### src/rtl/leds_scanner_multi.sv
// N-LED scanner: one lit head steps every DELAY_TICKS clocks (bounce, rotate
// left/right or hold), followed by up to three PWM-dimmed trail LEDs.
module leds_scanner_multi #(
    parameter int unsigned N_LEDS      = 8,
    parameter int unsigned DELAY_TICKS = 32'd50_000_000,
    parameter int unsigned TRAIL_LEN   = 2,
    parameter int unsigned PWM_BITS    = 4
) (
    input  logic                        clock,
    input  logic                        reset_n,
    input  logic                        enable,
    input  logic [1:0]                  mode,
    output logic [N_LEDS-1:0]           leds,
    output logic [$clog2(N_LEDS)-1:0]   position,
    output logic                        dir_up
);

    localparam int unsigned      POS_W      = $clog2(N_LEDS);
    localparam int unsigned      HIST_DEPTH = (TRAIL_LEN > 0) ? TRAIL_LEN : 1;
    localparam logic [POS_W-1:0] POS_LAST   = POS_W'(N_LEDS - 1);
    localparam logic [POS_W-1:0] POS_PENULT = POS_W'(N_LEDS - 2);
    localparam logic [POS_W-1:0] POS_ONE    = POS_W'(1);
    localparam logic [31:0]      TICK_LAST  = 32'(DELAY_TICKS - 1);

    typedef enum logic [1:0] {
        MODE_BOUNCE = 2'd0,
        MODE_LEFT   = 2'd1,
        MODE_RIGHT  = 2'd2,
        MODE_HOLD   = 2'd3
    } mode_t;

    mode_t               mode_sel;
    logic [31:0]         tick_cnt;
    logic                run;
    logic                step;
    logic [POS_W-1:0]    pos_next;
    logic                dir_next;
    logic [POS_W-1:0]    hist [1:HIST_DEPTH];
    logic [PWM_BITS-1:0] pwm_cnt;
    logic [N_LEDS-1:0]   leds_next;

    assign mode_sel = mode_t'(mode);
    assign run      = enable && (mode_sel != MODE_HOLD);
    assign step     = run && (tick_cnt == TICK_LAST);

    // NOTE: state registers use non-blocking assignments so every flop samples pre-edge values.
    always_ff @(posedge clock or negedge reset_n) begin
        if (!reset_n) begin
            tick_cnt <= '0;
        end else if (run) begin
            tick_cnt <= step ? '0 : tick_cnt + 32'd1;
        end
    end

    // NOTE: defaults first so every path assigns both outputs and no latch is inferred.
    always_comb begin
        pos_next = position;
        dir_next = dir_up;
        case (mode_sel)
            MODE_LEFT: begin
                pos_next = (position == POS_LAST) ? '0 : position + POS_ONE;
                dir_next = 1'b1;
            end
            MODE_RIGHT: begin
                pos_next = (position == '0) ? POS_LAST : position - POS_ONE;
                dir_next = 1'b0;
            end
            MODE_BOUNCE: begin
                if (dir_up) begin
                    if (position == POS_LAST) begin
                        pos_next = position - POS_ONE;
                        dir_next = 1'b0;
                    end else begin
                        pos_next = position + POS_ONE;
                        dir_next = (position != POS_PENULT);
                    end
                end else begin
                    if (position == '0) begin
                        pos_next = POS_ONE;
                        dir_next = 1'b1;
                    end else begin
                        pos_next = position - POS_ONE;
                        dir_next = (position == POS_ONE);
                    end
                end
            end
            default: ;
        endcase
    end

    always_ff @(posedge clock or negedge reset_n) begin
        if (!reset_n) begin
            position <= '0;
            dir_up   <= 1'b1;
        end else if (step) begin
            position <= pos_next;
            dir_up   <= dir_next;
        end
    end

    // NOTE: the history is a tiny register file, so it is reset like any flop to keep the trail defined.
    always_ff @(posedge clock or negedge reset_n) begin
        if (!reset_n) begin
            for (int k = 1; k <= int'(HIST_DEPTH); k++) hist[k] <= '0;
        end else if (step) begin
            hist[1] <= position;
            for (int k = 2; k <= int'(HIST_DEPTH); k++) hist[k] <= hist[k-1];
        end
    end

    always_ff @(posedge clock or negedge reset_n) begin
        if (!reset_n) begin
            pwm_cnt <= '0;
        end else begin
            pwm_cnt <= pwm_cnt + PWM_BITS'(1);
        end
    end

    // Trail LED k gets a 1/2^k duty; the head is ORed on top at full brightness.
    always_comb begin
        leds_next = '0;
        for (int k = 1; k <= int'(TRAIL_LEN); k++) begin
            if ({1'b0, pwm_cnt} < ((PWM_BITS+1)'(1) << (PWM_BITS - k))) begin
                leds_next[hist[k]] = 1'b1;
            end
        end
        leds_next[position] = 1'b1;
    end

    always_ff @(posedge clock or negedge reset_n) begin
        if (!reset_n) begin
            leds <= N_LEDS'(1);
        end else begin
            leds <= leds_next;
        end
    end

endmodule

### config.mk
export PLATFORM = asap7
export DESIGN_NAME = leds_scanner_multi
export DESIGN_NICKNAME = d
export VERILOG_FILES = /design/src/rtl/leds_scanner_multi.sv
export SDC_FILE = /design/constraint.sdc
export NUM_CORES = 1
export LEC_CHECK = 0
export BUFFER_PORTS_ARGS = -buffer_cell BUFx2_ASAP7_75t_R
export CAP_MARGIN = 0
export CORE_MARGIN = 2.5
export CORE_UTILIZATION = 35
export CORNER = BC
export CTS_BUF_LIST = BUFx8_ASAP7_75t_R BUFx16f_ASAP7_75t_R
export CTS_CLUSTER_SIZE = 8
export DETAILED_ROUTE_END_ITERATION = 8
export REMOVE_ABC_BUFFERS = 1
export SETUP_SLACK_MARGIN = 5.0
export SYNTH_ARGS = -nofsm -noshare
export SYNTH_HDL_FRONTEND = slang
export SYNTH_SLANG_ARGS = --single-unit
### constraint.sdc
# times in ps, capacitances in fF
create_clock -name clock -period 280 [get_ports clock]
set_clock_uncertainty 5 [all_clocks]
set_input_delay 14 -clock clock [delete_from_list [all_inputs] [get_ports clock]]
set_output_delay 14 -clock clock [all_outputs]
set_load 1 [all_outputs]
==> flow_summary_export.csv, run 1 <==
group,metric,value,unit
run_status,status,"finished, violations left",
run_status,violations,"negative hold slack",
yosys,syn_inst,260,
clock_tree,tritoncts,"built",
drt,m3WireLength,371,um
place,dp_hpwl,539,um
finish,drive_above_1_share,33.4,%
finish,fin_cells,413,
drt,wl_m2,295,um
place,portBuffers,16,
clock_tree,clock_latency,39,ps
timing,worst_pin_slew,118,ps
floorplan,die_h,15.9,um
yosys,synth_compound_area_share,10.1,%
floorplan,io_pins,17,
pwr,p_leak,26.6,nW
yosys,synth-adder-area-share,0,%
pwr,p_int,0.483,mW
clock_tree,cts.path.max_buffers,2,
setup_path,path_max_fanout,7,
pwr,power.share.clock,27.7,%
pwr,power_density,14700,mW/mm2
floorplan,initial_utilization,36.4,%
drt,drt-total-wl,734,um
setup_path,required,300,ps
finish,fillers,582,
place,place_inst,404,
yosys,synth_comb_area_leader,"simple AND/OR/NAND/NOR gates",
drt,ant_nets,0,
drt,drc,0,
drt,highest_layer,"M5",
yosys,ys_ff_latch,54,
yosys,synth_cell_type_count,29,
drt,avgRoutedWirePerCell,1.78,um
yosys,synth-simple-area-share,24.1,%
finish,syn_to_final_growth,16.6,%
setup_path,path_class,"reg -> reg",
timing,rsz0062_at_grt,"false",
pwr,total_power,0.710,mW
setup_path,worst-endpoint-arrival,278,ps
clock_tree,cts_root_buffer,"BUFx8",
timing,finalSetupTns,0,ps
global_routing,grtUsageTotal,3.69,%
setup_path,end_kind,"flip-flop",
clock_tree,cts_resized,0,
floorplan,num_rows,39,
clock_tree,cts_hold_buf,1,
yosys,synth_area_leaders,"DFFASRHQNx1 (49%), XOR2x2 (10%), AND2x2 (4.9%)",
floorplan,core_area,114,um2
yosys,synth-seq-area-share,49.5,%
global_routing,grt_max_degree,36,
setup_path,setup.worst_path.start_class,"flip-flop",
pwr,combPwrFrac,22.2,%
run,maxCapViolations,0,
drt,drt-initial-drc-count,47,
drt,vias,2563,
clock_tree,cts_setup_buffers,0,
floorplan,dieArea,252,um2
clock_tree,numCtsBuffers,5,
yosys,ys_warn_count,1,
global_routing,overflow,0,
timing,period_share,92.2,%
global_routing,grt_pass1_vias,2361,
drt,wl_m4,57,um
yosys,synth_xor_area_share,12.0,%
yosys,yosysTopAreaCellShare,49.5,%
timing,fin_crit,258,ps
timing,finalMaxSlewViolations,0,
finish,num_antenna_cells,0,
min_path,hp-class,"in -> async",
place,place_congestion,0.538,
pwr,vdd_drop_max,5.69,mV
yosys,avgSynthCellArea,0.159,um2
global_routing,grt_pass1_wl,1210,um
clock_tree,htreeDepth,2,
clock_tree,clk_pin_slew_worst_paths,15,ps
timing,holdWs,-1.17,ps
pwr,swShare,32.0,%
drt,via_per_inst,6.21,
yosys,synth.largest_area_cell,"DFFASRHQNx1",
timing,relSlewSlack,63.2,%
drt,drtPass1Iterations,2,
pwr,power.switching,0.227,mW
timing,hold_violations,2,
finish,nNetsFinal,339,
clock_tree,clock_sinks,54,
timing,report.final.setup_viol,0,
setup_path,r2r_slack,22,ps
pwr,seq_power_share,50.2,%
floorplan,die_x,15.9,um
timing,clock.fmax,3870,MHz
yosys,netlist_area,41.4,um2
==> state kept, by name (all words and copies together), names as in the netlist <==
name,flops
dir_up,1
hist,6
leds,8
position,3
pwm_cnt,4
tick_cnt,32
==> synth_stat cells (all sizes together) <==
cell	instances
AO21	6
OR3	18
BUF	9
AND3	7
AO221	3
OA21	12
AND5	1
AO32	1
AO33	2
OA211	1
OR2	7
AO222	3
AO22	1
OAI21	5
NAND3	1
OR5	7
XOR2	26
NAND2	12
TIEHI	1
OR4	19
NOR2	10
AND2	23
INV	23
AND4	2
AO31	1
XNOR2	5
DFFASRHQN	54
==> final timing paths <==
check | depth (start not counted) | from | endpoint
max in group asynchronous | 3 | reset_n | tick_cnt[16]
worst max-delay path | 7 | tick_cnt[0] | tick_cnt[14]
min in group clock | 4 | mode[1] | dir_up
worst max register to register | 7 | tick_cnt[0] | tick_cnt[14]
worst min-delay path | 2 | reset_n | pwm_cnt[1]
worst min register to register | 0 | pwm_cnt[0] | pwm_cnt[0]
==> routing by layer <==
metal | vias up | global-route usage, %
M7 | - | 0
M6 | 0 | 0
M5 | 0 | 0.656
M4 | 15 | 1.89
M3 | 85 | 7.22
M2 | 1470 | 8.26
M1 | 993 | -
==> layout make-up <==
class	instances	area [um2]	area share, %
repair buffers	23	1.82	3.78
multi-input cells	173	19.1	39.7
well taps	78	2.27	4.71
clock inverters	3	0.292	0.604
inverters	23	1.01	2.09
flip-flops and latches	54	20.5	42.4
tie cells	54	2.36	4.90
clock buffers	5	0.875	1.81
==> power by group through the flow <==
stage          registers [mW]  logic [mW]  clock network [mW]
2_1_floorplan           0.364       0.123                   0
3_3_place_gp            0.362       0.156                   0
3_5_place_dp            0.363       0.157                   0
4_1_cts                 0.357       0.158               0.200
5_1_grt                 0.361       0.166               0.208
6_report                0.356       0.157               0.197
==> stage by stage <==
stage                     hold WS (ps)  instance area, um2  setup WS (ps)  utilization [%]
final                            -1.17                48.2           21.9             42.4
after global routing              3.84                48.2           16.4             42.4
after CTS                         3.31                48.2           23.7             42.4
after detailed placement          33.4                47.0           27.1             41.3
after global placement            33.0                47.0           28.5             41.3
after floorplan                  -16.8                43.0           18.8                -
==> cell usage in the layout (no fill, tap or decap), types with 2 or more instances in the layout <==
master,netlist,final
NAND2x1,12,12
NOR2x1,10,10
AO21x1,6,6
AO33x2,2,2
OR5x1,7,7
AND4x1,2,2
TIEHIx1,1,54
DFFASRHQNx1,54,54
OAI21x1,5,5
OA21x2,12,12
BUFx2,8,17
BUFx8,0,5
AO221x1,3,3
INVx5,0,2
BUFx3,0,5
XOR2x2,26,26
AND2x2,23,23
OR2x2,7,7
XNOR2x2,5,5
AO222x2,3,3
INVx1,23,23
OR4x1,19,19
AND3x1,7,7
OR3x1,17,17
==> kinds of logic (layout without fill, tap and decap cells) <==
family / count (synthesis) / in the layout
DFF: 54 / 54
buffers and inverters: 32 / 54
other: 1 / 54
AOI/OAI and AO/OA: 35 / 35
and+or+nand+nor: 107 / 107
xor gates and xnor gates: 31 / 31
==> worst max-delay path, cell delays in order, from the launching register on <==
cell,delay (ps)
DFFASRHQNx1,53
OR4x1,29
OR3x2,33
OR4x1,35
BUFx3,21
OR4x1,28
XOR2x2,25
AND2x2,14
(Power assumes the default switching activity.)
==> inputs of run 2 (changes only) <==
--- a/config.mk
+++ b/config.mk
@@ -10,7 +10,6 @@
 export CORE_MARGIN = 2.5
 export CORE_UTILIZATION = 35
 export CORNER = BC
-export CTS_BUF_LIST = BUFx8_ASAP7_75t_R BUFx16f_ASAP7_75t_R
 export CTS_CLUSTER_SIZE = 8
 export DETAILED_ROUTE_END_ITERATION = 8
 export REMOVE_ABC_BUFFERS = 1
==> flow_summary_export.csv, run 2 (same netlist as run 1, synthesis figures left out) <==
group,metric,value,unit
run_status,status,"completed",
finish,fillers,580,
timing,relSlewSlack,66.6,%
setup_path,path_class,"reg -> reg",
floorplan,dieArea,252,um2
pwr,swShare,33.6,%
setup_path,r2r-start,"tick_cnt[0]",
drt,drc,0,
run,maxCapViolations,0,
pwr,p_int,0.445,mW
finish,syn_to_final_growth,16.7,%
setup_path,worst-endpoint-arrival,287,ps
pwr,vdd_drop_max,6.46,mV
finish,fin_cells,419,
place,placed_area,47.0,um2
pwr,seq_power_share,52.9,%
pwr,combPwrFrac,23.7,%
finish,num_antenna_cells,0,
global_routing,overflow,0,
floorplan,core_area,114,um2
finish,fin_area,48.3,um2
floorplan,die_h,15.9,um
finish,final_util,42.5,%
finish,top_register,"tick_cnt",
timing,clock.fmax,3860,MHz
global_routing,grt_pass1_wl,1230,um
finish,reg_top3,"tick_cnt: 32 flops, leds: 8 flops, hist: 6 flops",
setup_path,reg2reg_to,"tick_cnt[14]",
place,dp_hpwl,539,um
setup_path,end_kind,"flip-flop",
setup_path,r2r_slack,21,ps
setup_path,endpoint,"tick_cnt[14]",
finish,largest_reg_flops,32,
clock_tree,cts_setup_buffers,0,
drt,drtPass1Iterations,3,
timing,finalMaxSlewViolations,0,
finish,drive_above_1_share,34.6,%
clock_tree,numCtsBuffers,5,
drt,drt-initial-drc-count,63,
timing,hold_violations,0,
timing,report.final.setup_viol,0,
pwr,power.share.clock,23.4,%
global_routing,grt_pass1_vias,2365,
clock_tree,tritoncts,"built",
drt,ant_nets,0,
pwr,p_leak,26.6,nW
timing,finalSetupTns,0,ps
clock_tree,clock_latency,46,ps
place,place_inst,404,
setup_path,rr_worst_depth,7,
setup_path,path_max_fanout,7,
timing,worst_pin_slew,107,ps
floorplan,num_rows,39,
drt,avgRoutedWirePerCell,1.77,um
floorplan,io_pins,17,
place,place_congestion,0.538,
drt,via_per_inst,6.29,
clock_tree,cts.path.max_buffers,2,
floorplan,initial_utilization,36.4,%
floorplan,die_x,15.9,um
pwr,power_density,13900,mW/mm2
setup_path,setup.worst_path.start_class,"flip-flop",
clock_tree,cts_resized,0,
drt,vias,2635,
setup_path,required,308,ps
clock_tree,htreeDepth,2,
clock_tree,clock_sinks,54,
global_routing,grt_max_degree,33,
clock_tree,cts_hold_buf,7,
min_path,hp-class,"in -> reg",
drt,drt-total-wl,742,um
setup_path,startpoint,"tick_cnt[0]",
timing,fin_crit,259,ps
clock_tree,clk_pin_slew_worst_paths,24,ps
place,portBuffers,16,
pwr,power.switching,0.226,mW
timing,rsz0062_at_grt,"false",
finish,layout_common_cells,"DFFASRHQNx1 (54), TIEHIx1 (54), XOR2x2 (26)",
timing,period_share,92.6,%
global_routing,grtUsageTotal,3.78,%
finish,nNetsFinal,345,
clock_tree,cts_root_buffer,"BUFx4",
run 2: worst min path at each step:
stage          startpoint           to  slack [ps]  cells after the start
2_1_floorplan     reset_n       dir_up         -17                      0
3_3_place_gp      reset_n   pwm_cnt[1]          33                      1
3_5_place_dp      reset_n   pwm_cnt[1]          33                      1
4_1_cts           mode[0]  tick_cnt[0]           1                      3
5_1_grt           mode[0]  tick_cnt[0]           2                      3
6_report          mode[0]  position[1]           2                      4
run 2: final cells by class:
type / count / area [um2] / area share [%]
Multi-Input combinational cell: 173 / 19.1 / 39.6
Tie cell: 54 / 2.36 / 4.89
Clock buffer: 5 / 0.510 / 1.06
Sequential cell: 54 / 20.5 / 42.4
Inverter: 23 / 1.01 / 2.08
Clock inverter: 3 / 0.292 / 0.604
Timing Repair Buffer: 29 / 2.26 / 4.68
Tap cell: 78 / 2.27 / 4.71
run 2: worst max-delay path, stage by stage, from the launching register on:
cell	delay [ps]
DFFASRHQNx1	55
OR4x1	29
OR3x2	33
OR4x1	34
BUFx3	21
OR4x1	28
XOR2x2	25
AND2x2	14
run 2: per-layer routing:
layer | vias up | wire length [um] | GRT usage, % | part of all wire [%]
M3 | 89 | 371 | 7.30 | 50
M5 | 0 | 12 | 0.752 | 1.6
M6 | 0 | 0 | 0 | 0
M4 | 16 | 57 | 1.84 | 7.7
M7 | - | 0 | 0 | 0
M2 | 1525 | 300 | 8.57 | 40
M1 | 1005 | - | - | -
run 2: stage by stage:
stage	setup WS, ps	power, mW	hold WS (ps)
final	20.6	0.671	1.61
after global routing	14.9	0.695	1.53
after CTS	22.1	0.674	1.30
after detailed placement	27.1	0.520	33.4
after global placement	28.5	0.518	33.0
after floorplan	18.8	0.486	-16.8
run 2: power groups by stage:
stage	Clock, mW	Sequential (mW)	Combinational (mW)
2_1_floorplan	0	0.364	0.123
3_3_place_gp	0	0.362	0.156
3_5_place_dp	0	0.363	0.157
4_1_cts	0.160	0.355	0.160
5_1_grt	0.168	0.359	0.168
6_report	0.157	0.355	0.159
==> inputs of run 3 (changes only) <==
--- a/config.mk
+++ b/config.mk
@@ -5,7 +5,7 @@
 export SDC_FILE = /design/constraint.sdc
 export NUM_CORES = 1
 export LEC_CHECK = 0
-export BUFFER_PORTS_ARGS = -buffer_cell BUFx2_ASAP7_75t_R
+export BUFFER_PORTS_ARGS = -buffer_cell BUFx4_ASAP7_75t_R
 export CAP_MARGIN = 0
 export CORE_MARGIN = 2.5
 export CORE_UTILIZATION = 35
==> flow_summary_export.csv, run 3 (same netlist as run 1, synthesis figures left out) <==
group,metric,value,unit
run_status,status,"completed",
finish,largest_reg_flops,32,
clock_tree,htreeDepth,2,
drt,drtPass1Iterations,4,
finish,reg_top3,"tick_cnt: 32 flops, leds: 8 flops, hist: 6 flops",
global_routing,overflow,0,
drt,avgRoutedWirePerCell,1.77,um
finish,syn_to_final_growth,17.8,%
global_routing,grt_pass1_vias,2419,
setup_path,setup.worst_path.start_class,"flip-flop",
drt,drc,0,
clock_tree,clock_latency,45,ps
setup_path,worst-endpoint-arrival,287,ps
place,place_congestion,0.551,
timing,finalSetupTns,0,ps
pwr,power_density,13600,mW/mm2
timing,fin_crit,258,ps
min_path,hp-class,"in -> reg",
drt,drt-initial-drc-count,65,
pwr,vdd_drop_max,4.30,mV
drt,vias,2655,
drt,via_per_inst,6.34,
run,maxCapViolations,0,
drt,drt-total-wl,740,um
place,dp_hpwl,534,um
floorplan,dieArea,252,um2
clock_tree,cts_root_buffer,"BUFx4",
finish,top_register,"tick_cnt",
timing,relSlewSlack,41.1,%
floorplan,core_area,114,um2
clock_tree,numCtsBuffers,5,
pwr,p_leak,27.5,nW
floorplan,num_rows,39,
floorplan,die_h,15.9,um
setup_path,end_kind,"flip-flop",
timing,hold_violations,0,
finish,num_antenna_cells,0,
place,dp_slack,26.3,ps
timing,worst_pin_slew,188,ps
setup_path,path_max_fanout,7,
finish,layout_common_cells,"DFFASRHQNx1 (54), TIEHIx1 (54), XOR2x2 (26)",
floorplan,initial_utilization,36.4,%
clock_tree,cts.path.max_buffers,2,
floorplan,die_x,15.9,um
timing,clock.fmax,3880,MHz
timing,report.final.setup_viol,0,
floorplan,io_pins,17,
clock_tree,clock_sinks,54,
finish,drive_above_1_share,34.6,%
setup_path,required,309,ps
timing,rsz0062_at_grt,"false",
setup_path,path_class,"reg -> reg",
timing,setup_ws,22.1,ps
finish,fillers,570,
global_routing,grt_pass1_wl,1220,um
clock_tree,tritoncts,"built",
global_routing,grtUsageTotal,3.68,%
global_routing,grt_max_degree,53,
finish,nNetsFinal,345,
drt,ant_nets,0,
clock_tree,clk_pin_slew_worst_paths,24,ps
clock_tree,cts_resized,0,
place,portBuffers,16,
timing,period_share,92.1,%
timing,finalMaxSlewViolations,0,
[run 3: changes by cell type in the layout (fill, tap and decap cells not counted)]
cell / before / now
BUFx2: 23 / 7
BUFx4: 5 / 21
INVx3: 0 / 1
INVx4: 1 / 2
INVx5: 2 / 0
[run 3: area by class of cell]
cell class	instances	area (um2)	share of cell area, %
clock buffer	5	0.510	1.05
timing repair buffer	29	2.73	5.59
sequential	54	20.5	42.0
clock inverter	3	0.248	0.509
tap	78	2.27	4.67
multi-input combinational	173	19.1	39.3
tie	54	2.36	4.85
inverter	23	1.01	2.06
[run 3: worst paths after layout]
check                            start           end  slack (ps)  cells past startpoint
max reg2reg                tick_cnt[0]  tick_cnt[14]          22                      7
max in group asynchronous      reset_n       hist[1]         186                      5
max                        tick_cnt[0]  tick_cnt[14]          22                      7
min                            mode[0]   tick_cnt[0]           6                      3
min in group asynchronous      reset_n        dir_up           7                      5
min reg2reg                 pwm_cnt[0]    pwm_cnt[0]          35                      0
[run 3: through the flow]
step           utilization [%]  power [mW]  cell area [um2]  std cells  hold WS (ps)
4_1_cts                   42.9       0.668             48.7        419          5.47
3_5_place_dp              41.7       0.521             47.5        404          32.6
3_3_place_gp              41.7       0.518             47.5        404          31.9
5_1_grt                   42.9       0.688             48.7        419          4.59
6_report                  42.9       0.663             48.7        419          6.11
2_1_floorplan                -       0.486             43.0        304         -16.8
[run 3: worst max-delay path, cell delays in order, from the launching register on]
cell	delay (ps)
DFFASRHQNx1	55
OR4x1	29
OR3x2	33
OR4x1	35
BUFx3	21
OR4x1	28
XOR2x2	25
AND2x2	14
[run 3: metal layers]
metal  GRT usage (%)  up-vias  routed length [um]
M7                 0        -                   0
M6                 0        0                   0
M5             0.688        0                   9
M4              1.37       15                  61
M3              7.30      101                 380
M2              8.54     1534                 288
M1                 -     1005                   -
[run 3: timing repair]
action,in CTS,in global routing
endpoints found under the hold margin,53,0
setup buffers,0,0
hold buffers,7,0
[run 3: power by group]
| part | internal, mW | total [mW] | switching [mW] |
|---|---|---|---|
| clock | 0.0500 | 0.148 | 0.0981 |
| combinational | 0.0934 | 0.160 | 0.0669 |
| sequential | 0.301 | 0.355 | 0.0541 |
| total | 0.444 | 0.663 | 0.219 |
